This run uses the ASAP7 PDK with modified .lib files. The gates' delay, capacitance and power values were changed, so the results differ from those of the original ASAP7. The other PDK files (.lef, .gds, wire RC) are unchanged.

`src/rtl/multicycle_ctrl.sv`:
```
// Multicycle RISC-V style control FSM: sequences fetch, decode, memory,
// ALU, jump and branch steps and drives the datapath selects and strobes.
//
// state  | meaning
// -------+-------------------------------------------------------------
// FETCH  | read instruction at PC, PC+4 into PC when memory is ready
// DECODE | classify opcode, compute branch/JAL target into ALUOut
// MEMADR | compute load/store effective address
// MEMRD  | load access, waits for mem_ready
// MEMWB  | write load data into the register file
// MEMWR  | store access, waits for mem_ready
// EXEC_R | register-register ALU operation
// EXEC_I | register-immediate ALU operation
// ALUWB  | write ALUOut into the register file
// JAL    | load jump target (ALUOut) into PC
// JALR   | load rs1+imm into PC
// LINK   | write oldPC+4 into rd
// BRANCH | compare, conditionally load target into PC
// LUI    | pass the U immediate through the ALU
module multicycle_ctrl (
    input  logic        clk,
    input  logic        rst_n,
    input  logic [31:0] instr,
    input  logic        zero,
    input  logic        mem_ready,
    output logic        mem_req,
    output logic        mem_we,
    output logic        adr_src,
    output logic        ir_write,
    output logic        pc_write,
    output logic        reg_write,
    output logic [1:0]  alu_src_a,
    output logic [1:0]  alu_src_b,
    output logic [1:0]  result_src,
    output logic [2:0]  imm_src,
    output logic [1:0]  alu_op,
    output logic        instr_done,
    output logic        illegal,
    output logic [3:0]  state
);

    typedef enum logic [3:0] {
        S_FETCH  = 4'd0,
        S_DECODE = 4'd1,
        S_MEMADR = 4'd2,
        S_MEMRD  = 4'd3,
        S_MEMWB  = 4'd4,
        S_MEMWR  = 4'd5,
        S_EXEC_R = 4'd6,
        S_EXEC_I = 4'd7,
        S_ALUWB  = 4'd8,
        S_JAL    = 4'd9,
        S_JALR   = 4'd10,
        S_LINK   = 4'd11,
        S_BRANCH = 4'd12,
        S_LUI    = 4'd13
    } state_t;

    localparam logic [6:0] OP_LOAD   = 7'b0000011;
    localparam logic [6:0] OP_STORE  = 7'b0100011;
    localparam logic [6:0] OP_R      = 7'b0110011;
    localparam logic [6:0] OP_I      = 7'b0010011;
    localparam logic [6:0] OP_JAL    = 7'b1101111;
    localparam logic [6:0] OP_JALR   = 7'b1100111;
    localparam logic [6:0] OP_BRANCH = 7'b1100011;
    localparam logic [6:0] OP_LUI    = 7'b0110111;

    state_t     state_q;
    state_t     state_d;
    logic [6:0] opcode;
    logic [2:0] funct3;
    logic       unused_instr_bits;

    assign opcode            = instr[6:0];
    assign funct3            = instr[14:12];
    assign unused_instr_bits = ^{instr[31:15], instr[11:7]};
    assign state             = state_q;

    // State register with synchronous reset back to FETCH.
    always_ff @(posedge clk) begin
        if (!rst_n) state_q <= S_FETCH;
        else        state_q <= state_d;
    end

    // Immediate format follows the opcode regardless of the current state.
    always_comb begin
        imm_src = 3'b000;
        case (opcode)
            OP_STORE:  imm_src = 3'b001;
            OP_BRANCH: imm_src = 3'b010;
            OP_JAL:    imm_src = 3'b011;
            OP_LUI:    imm_src = 3'b100;
            default:   imm_src = 3'b000;
        endcase
    end

    // Next-state and Moore outputs; strobes are squashed while in reset so a
    // pending memory access is abandoned without any write.
    always_comb begin
        state_d    = S_FETCH;
        mem_req    = 1'b0;
        mem_we     = 1'b0;
        adr_src    = 1'b0;
        ir_write   = 1'b0;
        pc_write   = 1'b0;
        reg_write  = 1'b0;
        alu_src_a  = 2'b00;
        alu_src_b  = 2'b00;
        result_src = 2'b00;
        alu_op     = 2'b00;
        instr_done = 1'b0;
        illegal    = 1'b0;
        case (state_q)
            S_FETCH: begin
                mem_req    = 1'b1;
                alu_src_b  = 2'b10;
                result_src = 2'b10;
                ir_write   = mem_ready;
                pc_write   = mem_ready;
                state_d    = mem_ready ? S_DECODE : S_FETCH;
            end
            S_DECODE: begin
                alu_src_a = 2'b01;
                alu_src_b = 2'b01;
                case (opcode)
                    OP_LOAD, OP_STORE: state_d = S_MEMADR;
                    OP_R:              state_d = S_EXEC_R;
                    OP_I:              state_d = S_EXEC_I;
                    OP_JAL:            state_d = S_JAL;
                    OP_JALR:           state_d = S_JALR;
                    OP_BRANCH:         state_d = S_BRANCH;
                    OP_LUI:            state_d = S_LUI;
                    default: begin
                        state_d = S_FETCH;
                        illegal = 1'b1;
                    end
                endcase
            end
            S_MEMADR: begin
                alu_src_a = 2'b10;
                alu_src_b = 2'b01;
                state_d   = instr[5] ? S_MEMWR : S_MEMRD;
            end
            S_MEMRD: begin
                mem_req = 1'b1;
                adr_src = 1'b1;
                state_d = mem_ready ? S_MEMWB : S_MEMRD;
            end
            S_MEMWB: begin
                result_src = 2'b01;
                reg_write  = 1'b1;
                instr_done = 1'b1;
            end
            S_MEMWR: begin
                mem_req    = 1'b1;
                mem_we     = 1'b1;
                adr_src    = 1'b1;
                instr_done = mem_ready;
                state_d    = mem_ready ? S_FETCH : S_MEMWR;
            end
            S_EXEC_R: begin
                alu_src_a = 2'b10;
                alu_op    = 2'b10;
                state_d   = S_ALUWB;
            end
            S_EXEC_I: begin
                alu_src_a = 2'b10;
                alu_src_b = 2'b01;
                alu_op    = 2'b10;
                state_d   = S_ALUWB;
            end
            S_LUI: begin
                alu_src_a = 2'b11;
                alu_src_b = 2'b01;
                state_d   = S_ALUWB;
            end
            S_ALUWB: begin
                reg_write  = 1'b1;
                instr_done = 1'b1;
            end
            S_JAL: begin
                pc_write = 1'b1;
                state_d  = S_LINK;
            end
            S_JALR: begin
                alu_src_a  = 2'b10;
                alu_src_b  = 2'b01;
                result_src = 2'b10;
                pc_write   = 1'b1;
                state_d    = S_LINK;
            end
            S_LINK: begin
                alu_src_a  = 2'b01;
                alu_src_b  = 2'b10;
                result_src = 2'b10;
                reg_write  = 1'b1;
                instr_done = 1'b1;
            end
            S_BRANCH: begin
                alu_src_a  = 2'b10;
                alu_op     = 2'b01;
                instr_done = 1'b1;
                // bne/blt/bltu take the branch when the compare is non-zero.
                case (funct3)
                    3'b001, 3'b100, 3'b110: pc_write = ~zero;
                    3'b010, 3'b011:         pc_write = 1'b0;
                    default:                pc_write = zero;
                endcase
            end
            default: state_d = S_FETCH;
        endcase
        if (!rst_n) begin
            mem_req    = 1'b0;
            mem_we     = 1'b0;
            ir_write   = 1'b0;
            pc_write   = 1'b0;
            reg_write  = 1'b0;
            instr_done = 1'b0;
            illegal    = 1'b0;
        end
    end

endmodule

```
`config.mk`:
```
export PLATFORM = asap7
export DESIGN_NAME = multicycle_ctrl
export DESIGN_NICKNAME = d
export VERILOG_FILES = /design/src/rtl/multicycle_ctrl.sv
export SDC_FILE = /design/constraint.sdc
export NUM_CORES = 1
export LEC_CHECK = 0
export BUFFER_PORTS_ARGS = -buffer_cell BUFx2_ASAP7_75t_R
export CORE_MARGIN = 1
export CORE_UTILIZATION = 45
export CORNER = WC
export DETAILED_ROUTE_END_ITERATION = 12
export PLACE_DENSITY = 0.82
export SETUP_SLACK_MARGIN = 30.0
export SLEW_MARGIN = 20
export SYNTH_ARGS = -nofsm -noshare
export SYNTH_HDL_FRONTEND = slang
export SYNTH_SLANG_ARGS = --single-unit
export WC_NLDM_LIB_FILES = /design/modified/asap7sc7p5t_AO_RVT_SS_nldm_211120.lib /design/modified/asap7sc7p5t_INVBUF_RVT_SS_nldm_220122.lib /design/modified/asap7sc7p5t_OA_RVT_SS_nldm_211120.lib /design/modified/asap7sc7p5t_SIMPLE_RVT_SS_nldm_211120.lib /design/modified/asap7sc7p5t_SEQ_RVT_SS_nldm_220123.lib
```
`constraint.sdc`:
```
# times in ps, capacitances in fF
create_clock -name clk -period 298 [get_ports clk]
set_input_delay 59.6 -clock clk [delete_from_list [all_inputs] [get_ports clk]]
set_output_delay 59.6 -clock clk [all_outputs]
set_load 5 [all_outputs]
```
`asap7_excerpts/config.mk`:
```
# From asap7/config.mk (excerpt)
# A value set with ?= is a default, which the design's own settings replace.
export DONT_USE_CELLS          = *x1p*_ASAP7* *xp*_ASAP7*
export DONT_USE_CELLS          += SDF* ICG*
export IO_PLACER_H             ?= M4
export IO_PLACER_V             ?= M5
export PLACE_DENSITY ?= 0.60
export MIN_ROUTING_LAYER       ?= M2
export MIN_CLK_ROUTING_LAYER   ?= M4
export MAX_ROUTING_LAYER       ?= M7
```
`asap7_excerpts/tech.lef`:
```
# From asap7/lef/asap7_tech_1x_201209.lef (excerpt)
LAYER M1
  TYPE ROUTING ;
  DIRECTION VERTICAL ;
  PITCH 0.036 ;
  WIDTH 0.018 ;
END M1
LAYER M2
  TYPE ROUTING ;
  DIRECTION HORIZONTAL ;
  WIDTH 0.018 ;
  PITCH 0.045 0.036 ;
END M2
LAYER M3
  TYPE ROUTING ;
  DIRECTION VERTICAL ;
  PITCH 0.036 ;
  WIDTH 0.018 ;
END M3
LAYER M4
  TYPE ROUTING ;
  DIRECTION HORIZONTAL ;
  PITCH 0.048 ;
  WIDTH 0.024 ;
END M4
LAYER M5
  TYPE ROUTING ;
  DIRECTION VERTICAL ;
  PITCH 0.048 ;
  WIDTH 0.024 ;
END M5
LAYER M6
  TYPE ROUTING ;
  DIRECTION HORIZONTAL ;
  PITCH 0.064 ;
  WIDTH 0.032 ;
END M6
LAYER M7
  TYPE ROUTING ;
  DIRECTION VERTICAL ;
  PITCH 0.064 ;
  WIDTH 0.032 ;
  TYPE ROUTING ;
  DIRECTION VERTICAL ;
END M7
# From asap7/lef/asap7sc7p5t_28_R_1x_220121a.lef (excerpt)
SITE asap7sc7p5t
  CLASS CORE ;
  SIZE 0.054 BY 0.270 ;
END asap7sc7p5t
```
`asap7_excerpts/setRC.tcl`:
```
# From asap7/setRC.tcl (excerpt)
# Resistance in kohm and capacitance in fF, per um of wire. Final timing uses extracted values instead.
set_layer_rc -layer M2 -resistance 4.62311E-02 -capacitance 1.84542E-01
set_layer_rc -layer M3 -resistance 3.63251E-02 -capacitance 1.53955E-01
set_layer_rc -layer M4 -resistance 2.03083E-02 -capacitance 1.89434E-01
set_layer_rc -layer M5 -resistance 1.93005E-02 -capacitance 1.71593E-01
set_layer_rc -layer M6 -resistance 1.18619E-02 -capacitance 1.76146E-01
set_layer_rc -layer M7 -resistance 1.25311E-02 -capacitance 1.47030E-01
set_wire_rc -signal -resistance 3.23151E-02 -capacitance 1.73323E-01
set_wire_rc -clock -resistance 5.13971E-02 -capacitance 1.44549E-01
```
`asap7_excerpts/modified/cells.lib`:
```
/* Modified .lib (not the original ASAP7 values) */
/* Excerpt of the modified library that the flow read. It holds, for a selection of cell families,
   the type with the most total area after synthesis (run 1). It also covers part of the worst setup
   path after layout (run 1). Some of that path's arcs have their delay table, with only the index
   points near the path's slews and loads. Further tables are examples, with their first few index
   points only. Units and nominal conditions, the same in each file, are given once. Other cells,
   attributes and tables are omitted. */
/* /design/modified/asap7sc7p5t_AO_RVT_SS_nldm_211120.lib (modified) */
library (asap7sc7p5t_AO_RVT_SS_nldm_211120) {
  delay_model : table_lookup;
  capacitive_load_unit (1,ff);
  leakage_power_unit : "1pW";
  time_unit : "1ps";
  voltage_unit : "1V";
  nom_voltage : 0.63;
  lu_table_template (delay_template_7x7_x1) {
    variable_1 : input_net_transition;
    variable_2 : total_output_net_capacitance;
  }
  power_lut_template (power_template_7x7_x1) {
    variable_1 : input_transition_time;
    variable_2 : total_output_net_capacitance;
  }
  cell (AO21x1_ASAP7_75t_R) {
    area : 0.08748;
    leakage_power () {
      value : 925.431;
    }
    pin (Y) {
      direction : output;
      function : "(A1 * A2) + (B)";
      max_capacitance : 46.08;
      timing () {
        related_pin : "A1";
        timing_sense : positive_unate;
        timing_type : combinational;
        cell_fall (delay_template_7x7_x1) {
          index_1 ("10, 20");
          index_2 ("0.72, 1.44");
          values ( \
            "29.1852, 33.5757", \
            "31.914, 36.252" \
          );
        }
      }
      internal_power () {
        related_pin : "B";
        when : "(!A1 * !A2)";
        rise_power (power_template_7x7_x1) {
          index_1 ("5, 10, 20");
          index_2 ("0.72, 1.44");
          values ( \
            "0.113117, 0.116828", \
            "0.109841, 0.113695", \
            "0.103816, 0.107227" \
          );
        }
      }
    }
    pin (A1) {
      direction : input;
      capacitance : 0.694583;
    }
    pin (A2) {
      direction : input;
      capacitance : 0.71314;
    }
    pin (B) {
      direction : input;
      capacitance : 0.71434;
    }
  }
}
/* /design/modified/asap7sc7p5t_INVBUF_RVT_SS_nldm_220122.lib (modified) */
library (asap7sc7p5t_INVBUF_RVT_SS_nldm_211120) {
  lu_table_template (delay_template_7x7_x1) {
    variable_1 : input_net_transition;
    variable_2 : total_output_net_capacitance;
  }
  cell (BUFx3_ASAP7_75t_R) {
    area : 0.08748;
    pin (Y) {
      direction : output;
      function : "A";
      max_capacitance : 92.16;
      timing () {
        related_pin : "A";
        timing_sense : positive_unate;
        timing_type : combinational;
        cell_fall (delay_template_7x7_x1) {
          index_1 ("10, 20, 40");
          index_2 ("1.44, 2.88, 5.76");
          values ( \
            "13.4803, 15.2074, 18.084", \
            "15.3441, 17.0729, 19.9565", \
            "18.89, 20.6057, 23.5001" \
          );
        }
      }
    }
    pin (A) {
      direction : input;
      capacitance : 0.558322;
    }
  }
  cell (BUFx6f_ASAP7_75t_R) {
    area : 0.1458;
    leakage_power () {
      value : 4073.55;
    }
    pin (Y) {
      direction : output;
      function : "A";
      max_capacitance : 184.32;
    }
    pin (A) {
      direction : input;
      capacitance : 1.06328;
    }
  }
  cell (INVx1_ASAP7_75t_R) {
    area : 0.04374;
    leakage_power () {
      value : 608.156;
    }
    pin (Y) {
      direction : output;
      function : "!A";
      max_capacitance : 46.08;
      timing () {
        related_pin : "A";
        timing_sense : negative_unate;
        timing_type : combinational;
        cell_rise (delay_template_7x7_x1) {
          index_1 ("5, 10, 20");
          index_2 ("0.72, 1.44, 2.88");
          values ( \
            "8.94243, 13.161, 21.4908", \
            "10.535, 14.7826, 23.122", \
            "13.689, 18.0259, 26.384" \
          );
        }
      }
    }
    pin (A) {
      direction : input;
      capacitance : 0.781334;
    }
  }
}
/* /design/modified/asap7sc7p5t_OA_RVT_SS_nldm_211120.lib (modified) */
library (asap7sc7p5t_OA_RVT_SS_nldm_211120) {
  lu_table_template (delay_template_7x7_x1) {
    variable_1 : input_net_transition;
    variable_2 : total_output_net_capacitance;
  }
  cell (OA21x2_ASAP7_75t_R) {
    area : 0.10206;
    leakage_power () {
      value : 1322.71;
    }
    pin (Y) {
      direction : output;
      function : "(A1 * B) + (A2 * B)";
      max_capacitance : 92.16;
      timing () {
        related_pin : "A1";
        timing_sense : positive_unate;
        timing_type : combinational;
        cell_rise (delay_template_7x7_x1) {
          index_1 ("5, 10");
          index_2 ("1.44, 2.88, 5.76");
          values ( \
            "20.2322, 24.1197, 30.9048", \
            "21.258, 25.1509, 31.9382" \
          );
        }
      }
    }
    pin (A1) {
      direction : input;
      capacitance : 0.651516;
    }
    pin (A2) {
      direction : input;
      capacitance : 0.689513;
    }
    pin (B) {
      direction : input;
      capacitance : 0.675142;
    }
  }
}
/* /design/modified/asap7sc7p5t_SIMPLE_RVT_SS_nldm_211120.lib (modified) */
library (asap7sc7p5t_SIMPLE_RVT_SS_nldm_211120) {
  lu_table_template (delay_template_7x7_x1) {
    variable_1 : input_net_transition;
    variable_2 : total_output_net_capacitance;
  }
  power_lut_template (power_template_7x7_x1) {
    variable_1 : input_transition_time;
    variable_2 : total_output_net_capacitance;
  }
  cell (AND2x4_ASAP7_75t_R) {
    area : 0.1458;
    pin (Y) {
      direction : output;
      function : "(A * B)";
      max_capacitance : 184.32;
      timing () {
        related_pin : "B";
        timing_sense : positive_unate;
        timing_type : combinational;
        cell_fall (delay_template_7x7_x1) {
          index_1 ("10, 20");
          index_2 ("2.88, 5.76");
          values ( \
            "23.6323, 27.4347", \
            "26.5839, 30.3739" \
          );
        }
      }
    }
    pin (A) {
      direction : input;
      capacitance : 0.886116;
    }
    pin (B) {
      direction : input;
      capacitance : 0.850832;
    }
  }
  cell (AND3x1_ASAP7_75t_R) {
    area : 0.08748;
    leakage_power () {
      value : 964.992;
    }
    pin (Y) {
      direction : output;
      function : "(A * B * C)";
      max_capacitance : 46.08;
      internal_power () {
        related_pin : "C";
        rise_power (power_template_7x7_x1) {
          index_1 ("5, 10, 20");
          index_2 ("0.72, 1.44");
          values ( \
            "0.129234, 0.134036", \
            "0.126149, 0.130845", \
            "0.121853, 0.126252" \
          );
        }
      }
    }
    pin (A) {
      direction : input;
      capacitance : 0.510261;
    }
    pin (B) {
      direction : input;
      capacitance : 0.475354;
    }
    pin (C) {
      direction : input;
      capacitance : 0.474619;
    }
  }
  cell (NAND2x1_ASAP7_75t_R) {
    area : 0.08748;
    leakage_power () {
      value : 591.542;
    }
    pin (Y) {
      direction : output;
      function : "(!A) + (!B)";
      max_capacitance : 46.08;
      timing () {
        related_pin : "A";
        timing_sense : negative_unate;
        timing_type : combinational;
        cell_rise (delay_template_7x7_x1) {
          index_1 ("5, 10, 20");
          index_2 ("0.72, 1.44");
          values ( \
            "9.20868, 12.1286", \
            "10.2202, 13.1652", \
            "12.3965, 15.3237" \
          );
        }
      }
    }
    pin (A) {
      direction : input;
      capacitance : 0.897152;
    }
    pin (B) {
      direction : input;
      capacitance : 0.896711;
    }
  }
  cell (NOR2x1_ASAP7_75t_R) {
    area : 0.08748;
    leakage_power () {
      value : 770.942;
    }
    pin (Y) {
      direction : output;
      function : "(!A * !B)";
      max_capacitance : 46.08;
      timing () {
        related_pin : "A";
        timing_sense : negative_unate;
        timing_type : combinational;
        cell_rise (delay_template_7x7_x1) {
          index_1 ("5, 10, 20");
          index_2 ("0.72, 1.44, 2.88");
          values ( \
            "6.97235, 9.2974, 13.8968", \
            "7.7884, 10.1307, 14.749", \
            "9.2011, 11.5609, 16.2072" \
          );
        }
      }
    }
    pin (A) {
      direction : input;
      capacitance : 1.03423;
    }
    pin (B) {
      direction : input;
      capacitance : 1.05122;
    }
  }
  cell (OR3x1_ASAP7_75t_R) {
    area : 0.08748;
    leakage_power () {
      value : 624.905;
    }
    pin (Y) {
      direction : output;
      function : "(A) + (B) + (C)";
      max_capacitance : 46.08;
      timing () {
        related_pin : "A";
        timing_sense : positive_unate;
        timing_type : combinational;
        cell_rise (delay_template_7x7_x1) {
          index_1 ("5, 10, 20");
          index_2 ("0.72, 1.44, 2.88");
          values ( \
            "12.3205, 15.4417, 21.4227", \
            "13.4374, 16.574, 22.5831", \
            "15.6649, 18.7848, 24.7256" \
          );
        }
      }
    }
    pin (A) {
      direction : input;
      capacitance : 0.538195;
    }
    pin (B) {
      direction : input;
      capacitance : 0.500685;
    }
    pin (C) {
      direction : input;
      capacitance : 0.501196;
    }
  }
  cell (XNOR2x2_ASAP7_75t_R) {
    area : 0.16038;
    leakage_power () {
      value : 1771.18;
    }
    pin (Y) {
      direction : output;
      function : "(A * B) + (!A * !B)";
      max_capacitance : 92.16;
      timing () {
        related_pin : "A";
        timing_sense : positive_unate;
        timing_type : combinational;
        when : "B";
        cell_rise (delay_template_7x7_x1) {
          index_1 ("5, 10");
          index_2 ("1.44, 2.88");
          values ( \
            "26.7475, 31.6838", \
            "27.8575, 32.7955" \
          );
        }
      }
    }
    pin (A) {
      direction : input;
      capacitance : 0.893169;
    }
    pin (B) {
      direction : input;
      capacitance : 0.850203;
    }
  }
}
/* /design/modified/asap7sc7p5t_SEQ_RVT_SS_nldm_220123.lib (modified) */
library (asap7sc7p5t_SEQ_RVT_SS_nldm_220123) {
  lu_table_template (delay_template_7x7) {
    variable_1 : input_net_transition;
    variable_2 : total_output_net_capacitance;
  }
  power_lut_template (passive_power_template_7x1) {
    variable_1 : input_transition_time;
  }
  cell (DFFHQNx1_ASAP7_75t_R) {
    area : 0.2916;
    leakage_power () {
      value : 1637.08;
    }
    pin (QN) {
      direction : output;
      function : "IQN";
      max_capacitance : 46.08;
      timing () {
        related_pin : "CLK";
        timing_sense : non_unate;
        timing_type : rising_edge;
        cell_fall (delay_template_7x7) {
          index_1 ("5, 10, 20");
          index_2 ("0.72, 1.44, 2.88");
          values ( \
            "60.6701, 67.9813, 79.4899", \
            "62.2655, 69.5729, 81.093", \
            "65.45, 72.7574, 84.2692" \
          );
        }
      }
    }
    pin (CLK) {
      direction : input;
      capacitance : 0.594029;
      internal_power () {
        when : "(!D * !QN)";
        fall_power (passive_power_template_7x1) {
          index_1 ("5, 10, 20");
          values ( \
            "0.595719, 0.592943, 0.587535" \
          );
        }
      }
    }
    pin (D) {
      direction : input;
      capacitance : 0.697886;
    }
    ff (IQN,IQNN) {
      clocked_on : "CLK";
      next_state : "!D";
    }
  }
}
```
Results with the modified .lib:
Word-level counts from Yosys, hierarchy flattened
Index checks and enable logic that the tools add are counted.
{ "totals": {"reg_bits": 4, "inputBits": 36, "output_inout_bits": 23, "elab_cells": 73} }
{ "op_classes": {"eq_ne": 26, "mux": 28, "n_bitwise": 1, "reduce_logical": 17} }
{ "ops": {"columns": ["operator", "n"], "rows": [
  ["4-bit one-hot mux with 7 select lines", 2],
  ["4-bit equality test, second input constant", 6],
  ["7-bit by 6-bit equality test with 1-bit output, second input constant", 3],
  ["7-bit equality test, second input constant", 3],
  ["4-bit by 3-bit equality test with 1-bit output, second input constant", 4],
  ["1-bit 2-to-1 mux", 15],
  ["3-bit OR reduction", 5],
  ["2-bit OR reduction", 7],
  ["2-bit one-hot mux with 2 select lines", 3],
  ["3-bit one-hot mux with 4 select lines", 1],
  ["5-bit OR reduction", 2],
  ["3-bit 2-to-1 mux", 3],
  ["4-bit by 2-bit equality test with 1-bit output, second input constant", 2],
  ["8-bit OR reduction", 1],
  ["7-bit by 2-bit equality test with 1-bit output, second input constant", 1],
  ["7-bit by 5-bit equality test with 1-bit output, second input constant", 1],
  ["3-bit by 2-bit equality test with 1-bit output, second input constant", 2],
  ["3-bit equality test, second input constant", 2],
  ["2-bit one-hot mux with 3 select lines", 1],
  ["4-bit by 1-bit equality test with 1-bit output, second input constant", 1],
  ["4-bit zero test", 1],
  ["1-bit one-hot mux with 2 select lines", 2],
  ["4-bit OR reduction", 1],
  ["3-bit by 1-bit equality test with 1-bit output, second input constant", 1],
  ["other kinds (2)", 2]
]} }

Depth between registers and ports, before layout
Gate-level depths: netlist (run 1).
{ "depth": {"depth_word": 5, "depth_mapped": 6, "mapped_depth_nobuf": 5} }

Least setup slack after synthesis (run 1)
OpenSTA, ideal clock, no wires.
{ "synth_path": {"path_type": "reg2out", "from": "register state_q[1] (netlist: state[1])", "to": "output port alu_src_b[0]", "arrival_ps": 262.3, "t_required_ps": 238.4, "slack_ps": -23.9, "stages_incl_launch_ff": 7, "n_path_buf": 2, "path_cell_list": "DFFHQNx1 -> INVx1 -> BUFx2 -> AND3x1 -> BUFx2 -> AO21x1 -> AO21x1"} }
{ "synth_via": {"elab_chain_cells": 3, "word_cells_on_any_way": 10, "classes_between": "6 x eq/ne; 1 x mux; 3 x reduce/logical"} }
{ "synth_rtl": {"columns": ["item", "line_no", "rtl"], "rows": [
  ["start, declared", "68", "state_t state_q;"],
  ["start signal, assigned", "82", "else state_q <= state_d;"],
  ["4-bit by 1-bit equality test with 1-bit output (tied with other cells)", "113", "case (state_q)"],
  ["5-bit OR reduction (no source line) / 2-bit OR reduction (equally long branches)", null, null],
  ["2-bit one-hot mux with 2 select lines *", "113", null],
  ["end, declared", "33", "output logic [1:0] alu_src_b,"]
]} }
Mark *: on every way between the ends. The rest lies on a longest branch, timed or not.

Worst setup path in the final report (run 1)
{ "layout_path": {"from": "register state_q[3] (netlist: state[3])", "to": "output port pc_write"} }
{ "layout_via": {"elab_chain_cells": 4, "word_cells_on_any_way": 7, "classes_between": "3 x eq/ne; 2 x mux; 2 x reduce/logical"} }
{ "layout_rtl": {"columns": ["item", "line_no", "rtl"], "rows": [
  ["4-bit equality test", "113", null],
  ["2-bit OR reduction (no source line)", null, null],
  ["1-bit one-hot mux with 3 select lines *", "113", null],
  ["1-bit 2-to-1 mux *", "212", "if (!rst_n) begin"],
  ["end, declared", "30", "output logic pc_write,"]
]} }
Marks and branches as above.

Cells and area after synthesis (run 1), for the excerpt's cell types
{ "synth_cells_by_type": {"columns": ["cell", "n", "area_um2"], "rows": [
  ["AND3x1", 17, 1.487],
  ["AO21x1", 17, 1.487],
  ["DFFHQNx1", 4, 1.166],
  ["BUFx6f", 5, 0.729],
  ["OR3x1", 8, 0.700],
  ["OA21x2", 5, 0.510],
  ["INVx1", 8, 0.350],
  ["XNOR2x2", 2, 0.321],
  ["NAND2x1", 3, 0.262],
  ["NOR2x1", 3, 0.262],
  ["AND2x4", 1, 0.146],
  ["other types (20)", 49, 5.045],
  ["all cells", 122, 12.466]
]} }

Cell delays on the worst setup path of the routed design (run 1)
Extracted parasitics: loads include the wires, and delays are computed at the effective capacitance, not at the whole load.
{ "layout_path_start": {"path_type": "reg2out", "launch_clk_at_ps": 24.4} }
{ "layout_path_arcs": {"columns": ["cell", "pins", "edges", "input_wire_delay_ps", "in_slew_ps", "output_load_fF", "cell_delay_ps", "out_arrival_ps"], "rows": [
  ["DFFHQNx1", "CLK->QN", "rise->fall", 0.0, 8.5, 0.71, 61.7, 86.1],
  ["BUFx3", "A->Y", "fall->fall", 0.1, 26.2, 4.73, 19.5, 105.7],
  ["AND2x4", "B->Y", "fall->fall", 0.9, 13.2, 1.39, 22.6, 129.2],
  ["AO21x1", "A2->Y", "fall->fall", 0.1, 9.2, 0.91, 29.0, 158.3],
  ["AO21x1", "A1->Y", "fall->fall", 0.1, 16.0, 1.29, 34.2, 192.6],
  ["AO32x2", "B2->Y", "fall->fall", 0.2, 19.6, 0.60, 51.4, 244.2],
  ["BUFx3", "A->Y", "fall->fall", 0.0, 17.7, 5.15, 18.7, 262.9]
]} }
{ "layout_capture": {"arrival_ps": 263.3, "t_required_ps": 238.4, "slack_ps": -24.9} }

Results with the modified .lib:
==> results.txt, run 1 <==
The run finished, with violations left. The final reports fail on setup timing. The period utilization works out to 1.084. For the largest clock skew in the final design, the log shows 1.163 ps. The number of global-route vias before repair was 1333. Across the run, the number of max-cap violations was 0. The fraction of final layout cells sized beyond drive strength 1 works out to 0.6298.

Dividing the synthesized area by the synthesized cell count gives 0.1022 µm². Most area-hungry cell type in the Yosys netlist: AND3x1. After layout, the minimum clock period comes to 322.9 ps. By area the synthesized netlist is led by AND3x1 12%, AO21x1 12%, DFFHQNx1 9.4%, AND2x2 6.3%, BUFx6f 5.8%. The final setup violation count is 6.

The type of element launching the critical path was a register. Counting flops and latches in the post-synthesis netlist gives 4. Buffers inserted during clock tree synthesis total 3.

In the final routing, the length of wire on M2 measures 128 µm. The sum of routed wire length over all layers was 389 µm. The wire-length estimate of the detail-placed layout is 244.7 µm. In this run the remaining antenna-violating nets after routing total 0.

For the die footprint, the log shows 52.75 µm². The fraction of post-synthesis cell area in the top cell type by area was 0.1193; the number of buffers on the longest clock path was 2. The cell area that synthesis handed to floorplanning was 12.47 µm². After detailed routing, the M3 layer carries 203 µm of wire. The tools report the number of clock sinks seen by CTS as 4. The die is 7.263 µm tall.

The run gives 16.59 µm² as the cell area after placement. Setup repair after global routing could not meet its margin everywhere. The endpoint required time on the critical path came out at 238 ps. The initial core utilization was 0.4688; the number of H-tree levels was 1. The endpoint arrival time on the critical path came out at 263 ps. The design area was 19.83 µm²; the clock transition at the registers of the reported paths was 8 ps. The run gives 0.7456 as the utilization after layout.

The run gives -24.93 ps as the worst setup slack after layout. The congestion estimate from routability-driven global placement came to 0.4852. In this run, the number of DRC markers left after iteration 0 of detailed routing was 34.

The logs give 0.08067 for the global router's overall resource usage and 2 for the number of search-and-repair iterations in the first detailed-routing pass. The run gives 0.8842 as the worst slew margin relative to its limit. The worst setup path is captured at an output port. For this design, the CTS-stage hold fixing added 0 buffers.

The routed layout has 1439 vias. The final layout contains 219 nets. Timing would allow up to 3.097 GHz. The first global-routing pass estimated 551 µm of wire.

The standard cell core area came out at 26.59 µm². TritonCTS built the clock tree. The number of rows in the core area was 19. The overflow left after global routing is 0, and the antenna diode count is 0.

Summed over all cells, the static leakage comes to 246.2 nW. The worst hold path belongs to the class input pin to register. The highest net fanout along the worst path was 5. The pin count of the biggest net entering global routing was 17. Library cell used as clock root buffer: BUFx2.

The number of top-level design ports is 59, and the measured slew at the worst slew-check pin is 37.06 ps. The mean routed wirelength per cell is 1.776 µm, and the count of yosys warnings during synthesis is 1. In the synthesized netlist the dominant register cell turns out to be DFFHQNx1. The layout has 132 filler cells. At the later pin of the worst-skew pair, clock insertion delay measures 25 ps. The logs give 0 for the number of max-slew violations in the final report and 158 for the number of nets produced by synthesis. Synthesis produced 122 cells. In this run the power density over the cells is 3352 nW/µm².

The number of port buffers is 36, and the M4 wire length is 39 µm. Number of remaining DRC errors: 0. The mean number of vias per cell was 6.571. The worst-case IR drop observed on VDD is 2.134 mV.

The logs give 0.09357 for the register area share after synthesis and 0 for the number of hold violations in the final report. The area growth from synthesis to layout is 59.06%. After synthesis, the netlist uses 31 different library cells. The die width was 7.263 µm; the post-synthesis async set-or-reset flop share was 0. The register with the most flip-flops in the layout has 4 of them. The classification of the worst setup path is register to output port.
-- cell families (layout without fill, tap and decap cells) --
family,count (synthesis),in the layout,share of synthesized area
buffers and inverters,25,84,0.1626
AND/OR/NAND/NOR,54,54,0.4082
flip-flops,4,4,0.09357
XOR/XNOR,3,3,0.03860
AO/OA/AOI/OAI,36,36,0.2971
-- worst paths after layout --
| kind | start | end | slack [ps] | cells past startpoint |
|---|---|---|---|---|
| worst max-delay path | state[3] | pc_write | -25 | 6 |
| worst min-delay path | instr[1] | state[3] | 93 | 5 |
| worst max register to register | state[3] | state[0] | 26 | 7 |
| worst min register to register | state[0] | state[3] | 120 | 5 |
-- metal layers --
layer,share of wire,GRT usage
M2,0.33,0.1680
M3,0.52,0.1683
M4,0.10,0.02681
M5,0.046,0.02741
M6,0,0
M7,0,0
-- critical path, stage by stage, from the launching register on --
cell	delay, ps
DFFHQNx1	62
BUFx3	20
AND2x4	23
AO21x1	29
AO21x1	34
AO32x2	51
BUFx3	19
-- Yosys cell counts (2+ instances only) --
cell      count
AND2x2        9
AND3x1       17
AND4x1        5
AND4x2        3
AO21x1       17
AO221x1       2
AO32x1        3
BUFx2         7
BUFx6f        5
DFFHQNx1      4
INVx1         8
NAND2x1       3
NOR2x1        3
OA211x2       4
OA21x2        5
OAI21x1       3
OR3x1         8
OR4x1         2
XNOR2x2       2
-- stage by stage --
step	total power [mW]	hold slack, ps	std cells	setup TNS [ps]	worst slack, ps
final	0.06647	93.06	219	-71.14	-24.93
after global routing	0.06784	95.49	219	-94.92	-28.54
after CTS	0.06206	92.44	211	-61.72	-19.92
after detailed placement	0.04784	112.6	198	0	0.8292
after global placement	0.04748	111.9	198	0	1.694
after floorplan	0.04055	87.21	122	0	3.917
-- cell type report --
type	count	area, µm²	share of cell area
multi-input combinational	93	9.929	0.5007
tap	38	1.108	0.05588
clock buffer	3	0.2187	0.01103
timing repair buffer	69	6.648	0.3353
inverter	12	0.7582	0.03824
sequential	4	1.166	0.05882
-- power breakdown --
part / switching (mW) / internal, mW
clock network: 0.00572 / 0.00720
logic: 0.0161 / 0.0199
registers: 0.0000676 / 0.0172
total: 0.0218 / 0.0444
-- placed cells by master (no fill, tap or decap), types with 5 or more instances in the layout --
cell type / instances
BUFx3: 38
BUFx2: 21
AO21x1: 15
AND3x1: 12
BUFx6f: 12
OR3x1: 8
INVx1: 7
AND2x2: 6
AND4x1: 5
OA21x2: 5
-- repair_timing --
action	CTS	global route
pin swaps	11	17
endpoints found under the hold margin	0	0
resized for setup	25	18
setup endpoints to repair	17	16
setup buffers	10	8
Note: power is estimated with default switching activity, not from simulation.
==> inputs of run 2 (changes only) <==
CORE_UTILIZATION = 40   (was 45)
PLACE_DENSITY = 0.74   (was 0.82)
Results with the modified .lib:
==> run 2 against run 1 <==
Effect of this change:
- the flow still finishes with violations (setup timing)
- final cell count increased by 8.7%
- global-route usage decreased by 0.16 points
- sequential power about the same
- count of clock-buffer cells in the layout unchanged
- first-iteration DRC count increased by 18%
- clock skew increased by 0.26 ps
- flip-flop and latch count unchanged
- clock power about the same
- largest cell class unchanged
- largest power group unchanged
==> results.txt, run 2 (synthesis gave the netlist of run 1 again) <==
The highest net fanout along the worst path came out at 4 (-1). For this design, the slowest cell found on the critical path is DFFHQNx1. The run gives 0 (unchanged) as the number of max-slew violations in the final report.

The number of rows in the core area was 20 (+1). The pin count of the biggest net entering global routing was 13 (-4). For the number of global-route vias before repair, the log shows 1363 (+2.3%).

Traced cell by cell, the critical path runs through BUFx3 > AND2x4 > AO21x1 > AO21x1 > AO32x2 > BUFx3. TritonCTS built the clock tree. Type of the most critical hold path: input pin to register.

The startpoint of the worst register-to-register path was state[3]. Highest attainable clock frequency: 3.108 GHz (+0.38%). For the antenna diode count, the log shows 0 (unchanged).

The number of buffers on the longest clock path is 2 (unchanged), and the number of hold violations in the final report is 0 (unchanged). The most critical setup path has its startpoint at state[3]. The power per standard cell area is 3184 nW/µm² (-5.0%), and the mean routed wirelength per cell is 1.710 µm (-3.7%).

The final-layout worst hold slack is 90.62 ps (-2.443 ps), and the largest clock skew in the final design is 1.426 ps (+0.2634 ps). The area growth from synthesis to layout works out to 75.44%. The number of port buffers was 36 (unchanged).

The tools report the library cell used as clock root buffer as BUFx2. The tools report the total half-perimeter wirelength after legalization and detailed placement as 260.8 µm (+6.6%). The worst setup slack after layout came out at -23.71 ps (+1.213 ps). The mean number of vias per cell was 6.433 (-2.1%); the global router's overall resource usage was 0.07903 (-0.001647).

The flip-flop count of the largest register, all copies and words added is 4 (unchanged). The placer's final routability congestion estimate is 0.4901 (+1.0%). Final setup violation count: 9 (+3). The global-route wire length before repair came out at 601 µm (+9.1%). The critical path in this run is classified as register to output port.

The endpoint required time on the critical path is 238 ps (about the same). The maximum single-stage delay on the critical path works out to 63 ps (about the same). The clock period minus final worst setup slack works out to 321.7 ps (-1.213 ps). The run finished, with violations left. The number of search-and-repair iterations in the first detailed-routing pass was 3 (+1); the worst slew margin relative to its limit was 0.8790 (-0.005217). The worst setup path is captured at an output port. For the endpoint arrival time on the critical path, the log shows 262 ps (about the same). The checks that failed: setup timing. The die width is 7.582 µm (+4.4%), and the number of max-capacitance violations reported is 0 (unchanged). The kind of cell with the highest combined delay along the critical path is compound AO/OA/AOI/OAI gates. The pre-CTS setup slack came out at -0.2183 ps (-1.047 ps). The period utilization was 1.080 (-0.004071); the fraction of final layout cells sized beyond drive strength 1 was 0.6616 (+0.03178).

The power consumption came out at 0.06963 mW (+4.7%). The number of remaining DRC errors is 0 (unchanged), and the initial core utilization is 0.4191 (-0.04963). The run gives 29.74 µm² (+12%) as the standard cell core area.

Start point of the worst hold path: instr[1]. The vertical extent of the die is 7.582 µm (+4.4%), and the number of H-tree levels is 1 (unchanged). The worst setup path is launched from a register. The reg-to-reg setup timing slack was -8 ps (-35 ps); the sum of routed wire length over all layers was 407 µm (+4.6%).

The number of fill cells in the layout is 147 (+11%), and the remaining antenna violation count is 0 (unchanged). The tools report the net count of the finished layout as 236 (+7.8%). The run gives 286.3 nW (+16%) as the leakage component of the power. Die footprint: 57.49 µm² (+9.0%). The critical path buffer and inverter count is 2 (unchanged). The number of clock sinks seen by CTS was 4 (unchanged); the overflow left after global routing was 0 (unchanged).

Number of clock buffers inserted by TritonCTS: 3 (unchanged). Setup repair after global routing could not meet its margin everywhere. The tools report the peak supply drop as 1.815 mV (-15%). For the source-to-sink clock delay at the later pin of the worst-skew pair, the log shows 25 ps (about the same). The run gives -118.3 ps (-47.16 ps) as the setup TNS.

The measured slew at the worst slew-check pin was 38.73 ps (+1.669 ps); the number of top-level design ports was 59 (unchanged). The clock transition at the registers of the reported paths works out to 9 ps (about the same). The count of vias placed by the detailed router is 1531 (+6.4%). The commonest non-fill, non-tap cell in the layout was BUFx3. Leaving out fill and tap cells, the most frequent cells in the layout are 45 x BUFx3, 22 x BUFx2, 20 x BUFx6f. The count of routing violations after the opening detailed-route iteration was 40 (+18%).
[run 2: cell count changes in the layout (fill, tap and decap cells not counted), moves of 2 or more]
cell,delta
INVx5,-2
INVx2,+2
BUFx6f,+8
INVx6,+2
BUFx3,+7
[run 2: report_power, final]
part	switching [mW]	total [mW]	leakage (nW)	internal (mW)
clock network	0.00575	0.0130	2.04	0.00720
logic	0.0167	0.0393	279	0.0223
registers	0.000168	0.0174	5.37	0.0172
[run 2: worst paths after layout]
path / depth (start not counted) / endpoint
max: 6 / pc_write
max reg2reg: 10 / state[0]
min: 5 / state[3]
min reg2reg: 6 / state[3]
[run 2: repair_timing]
item / in CTS / in global routing
gates resized for setup: 35 / 19
cloned: 1 / 1
hold endpoints to repair: 0 / 0
hold buffers: 0 / 0
setup endpoints to repair: 15 / 20
pin swaps: 15 / 12
setup buffers: 15 / 15
[run 2: stage by stage]
step	cells	util	area, µm²
after floorplan	122	-	12.87
after global placement	203	0.5706	16.97
after detailed placement	203	0.5706	16.97
after CTS	222	0.6647	19.77
after global routing	238	0.7353	21.87
final	238	0.7353	21.87
[run 2: layout make-up]
class	instances	area, µm²	area share
inverter	12	0.7873	0.03600
tap	40	1.166	0.05333
timing repair buffer	86	8.617	0.3940
multi-input combinational	93	9.914	0.4533
clock buffer	3	0.2187	0.01000
sequential	4	1.166	0.05333
[run 2: routing by layer]
layer | vias up | wire length (µm) | global-route usage
M1 | 594 | - | -
M2 | 795 | 130 | 0.1536
M3 | 121 | 218 | 0.1824
M4 | 21 | 39 | 0.01782
M5 | 0 | 18 | 0.02475
M6 | 0 | 0 | 0
M7 | - | 0 | 0
[run 2: worst register-to-register path, stage by stage, from the launching register on]
cell and delay, ps:
DFFHQNx1 63, BUFx3 20, BUFx3 14, BUFx6f 12, BUFx6f 13, BUFx6f 14, BUFx3 13, AO21x1 30
AO221x1 39, AND2x2 30, AO32x2 52
==> inputs of run 3 (changes only) <==
CORE_ASPECT_RATIO = 0.7   (was unset)
Results with the modified .lib:
==> run 3 against run 2 <==
Effect of this change:
- the run still ends with setup timing unresolved
- sequential share of layout area barely moved
- routed wire length rose by 11%
- core utilization fell by 1.9 points
- die area rose by 0.62%
- worst hold slack improved by 0.58 ps
- combinational power fell by 5%
- critical path type unchanged
- critical endpoint unchanged
==> results.txt, run 3 (synthesis gave the netlist of run 1 again) <==
The number of buffers on the longest clock path was 2 (unchanged); the clock period minus final worst setup slack was 318.4 ps (-3.278 ps). For the wire length the detailed router placed on M2, the log shows 152 µm (+17%). The standard cell core area is 30.49 µm² (+2.5%).

Antenna diode count: 0 (unchanged). The number of clock sinks seen by CTS is 4 (unchanged), and the die footprint is 57.84 µm² (+0.62%). The number of top-level design ports is 59 (unchanged). The flow ran to the end, but the final reports show violations. The commonest non-fill, non-tap cell in the layout is BUFx3. The run gives 259 ps (-3 ps) as the endpoint arrival time on the critical path. The non-filler instance count after layout is 230 (-3.4%).

The critical path buffer and inverter count was 2 (unchanged); the highest net fanout along the worst path was 4 (unchanged). The total half-perimeter wirelength after legalization and detailed placement was 261.6 µm (+0.31%). The count of vias placed by the detailed router was 1521 (-0.65%). STA classifies the critical path endpoint as an output port. The logs give 0 (unchanged) for the number of max-capacitance violations reported and 293.0 nW (+2.3%) for the leakage component of the power.

The fraction of final layout cells sized beyond drive strength 1 is 0.6633 (+0.001649). Traced cell by cell, the critical path runs through BUFx3 > AND2x4 > AO21x1 > AO21x1 > AO32x2 > BUFx3. For the initial core utilization, the log shows 0.4089 (-0.01023). In the layout the commonest cells are 40 x BUFx3, 21 x BUFx2, 20 x BUFx6f. The number of hold violations in the final report is 0 (unchanged).

The area growth from synthesis to layout was 75.20%; the M4 wire length was 48 µm (+23%). The source-to-sink clock delay at the later pin of the worst-skew pair came out at 24 ps (about the same). Setup repair after global routing could not meet its margin everywhere. The cell sitting at the root of the clock tree is a BUFx2. The measured slew at the worst slew-check pin is 34.25 ps (-4.477 ps). For the number of clock buffers inserted by TritonCTS, the log shows 3 (unchanged).

The run gives 7 (-2) as the final setup violation count. The tools report the number of rows in the core area as 17 (-15%). The placer's final routability congestion estimate is 0.5052 (+3.1%), and the cell area after placement is 16.59 µm² (-2.2%). The number of max-slew violations in the final report came out at 0 (unchanged). TritonCTS built the clock tree. Wire length on M3: 232 µm (+6.4%). The logs give 234 (-0.85%) for the net count of the finished layout and 17 (+4) for the pin count of the biggest net entering global routing. The number of H-tree levels was 1 (unchanged). The largest clock skew in the final design was 0.9497 ps (-0.4762 ps).

The number of port buffers was 36 (unchanged); the highest attainable clock frequency was 3.140 GHz (+1.0%). On the critical path the largest part of the delay comes from compound AO/OA/AOI/OAI gates. The period utilization works out to 1.069 (-0.01100). For the number of cells in the design after placement, the log shows 196 (-3.4%). Mean number of vias per cell: 6.613 (+2.8%). The mean routed wirelength per cell is 1.965 µm (+15%). Number of global-route vias before repair: 1428 (+4.8%). The checks that failed: setup timing. For the number of remaining DRC errors, the log shows 0 (unchanged).

For the number of search-and-repair iterations in the first detailed-routing pass, the log shows 3 (unchanged). The die width is 8.672 µm (+14%), and the worst slew margin relative to its limit is 0.8930 (+0.01399). For the design area, the log shows 21.84 µm² (-0.13%). The vertical extent of the die works out to 6.670 µm (-12%). The worst setup path is launched from a register. The clock transition at the registers of the reported paths is 9 ps (about the same), and the total of hold buffers inserted after clock tree synthesis is 0 (unchanged). The power per standard cell area was 3090 nW/µm² (-2.9%). The logs give 653 µm (+8.7%) for the global-route wire length before repair and 0 (unchanged) for the remaining antenna violation count. The global router's overall resource usage was 0.08998 (+0.01096); the endpoint required time on the critical path was 238 ps (about the same). The run gives 47 (+18%) as the count of routing violations after the opening detailed-route iteration. The worst setup slack after layout is -20.44 ps (+3.278 ps), and the sum of routed wire length over all layers is 452 µm (+11%).

For this design, the slowest cell found on the critical path is DFFHQNx1. The maximum single-stage delay on the critical path is 62 ps (about the same), and the flip-flop count of the largest register, all copies and words added is 4 (unchanged). Peak supply drop: 0.8134 mV (-55%). The critical path in this run is classified as register to output port. The overflow left after global routing came out at 0 (unchanged).

The type of the most critical hold path was input pin to register.
[run 3: tightest hold or removal path, stage by stage]
cell	delay [ps]
BUFx4f	12
AND3x1	20
OAI21x1	9
NOR2x1	6
OA21x2	24
[run 3: what timing repair did]
action / 4_1_cts / 5_1_grt
pin swaps: 23 / 22
setup endpoints to repair: 15 / 20
gates resized for setup: 46 / 10
endpoints found under the hold margin: 0 / 0
setup buffers: 21 / 10
[run 3: path summary, 6_finish.rpt]
check | from | end | slack (ps) | depth (start not counted)
worst max register to register | state[3] | state[0] | -3 | 9
worst min-delay path | instr[1] | state[3] | 91 | 5
worst min register to register | state[0] | state[3] | 128 | 5
worst max-delay path | state[3] | pc_write | -20 | 6
[run 3: layout make-up]
class / instances / area, µm²
multi-input cells: 93 / 9.987
repair buffers: 84 / 8.719
fillers: 136 / 8.646
flip-flops and latches: 4 / 1.166
well taps: 34 / 0.9914
inverters: 12 / 0.7582
clock buffers: 3 / 0.2187
[run 3: stage by stage]
stage	hold WS, ps	utilization	TNS, ps	total power, mW	worst slack (ps)
final	91.20	0.7164	-71.94	0.06749	-20.44
after global routing	90.29	0.7164	-123.0	0.06944	-25.64
after CTS	91.08	0.6738	-53.84	0.06432	-18.99
after detailed placement	118.8	0.5442	0	0.04766	1.287
after global placement	118.9	0.5442	0	0.04740	1.614
after floorplan	87.21	-	0	0.04055	3.917
[run 3: routing by layer]
metal	vias up	share of wire	global-route usage
M4	29	0.11	0.02451
M2	779	0.34	0.1821
M1	590	-	-
M5	0	0.040	0.03244
M6	0	0	0
M3	123	0.51	0.1978
M7	-	0	0
[run 3: power breakdown]
part / total (mW) / leakage [nW] / internal [mW] / switching [mW]
clock: 0.0128 / 2.04 / 0.00719 / 0.00561
sequential: 0.0173 / 5.37 / 0.0172 / 0.0000768
combinational: 0.0374 / 286 / 0.0206 / 0.0164
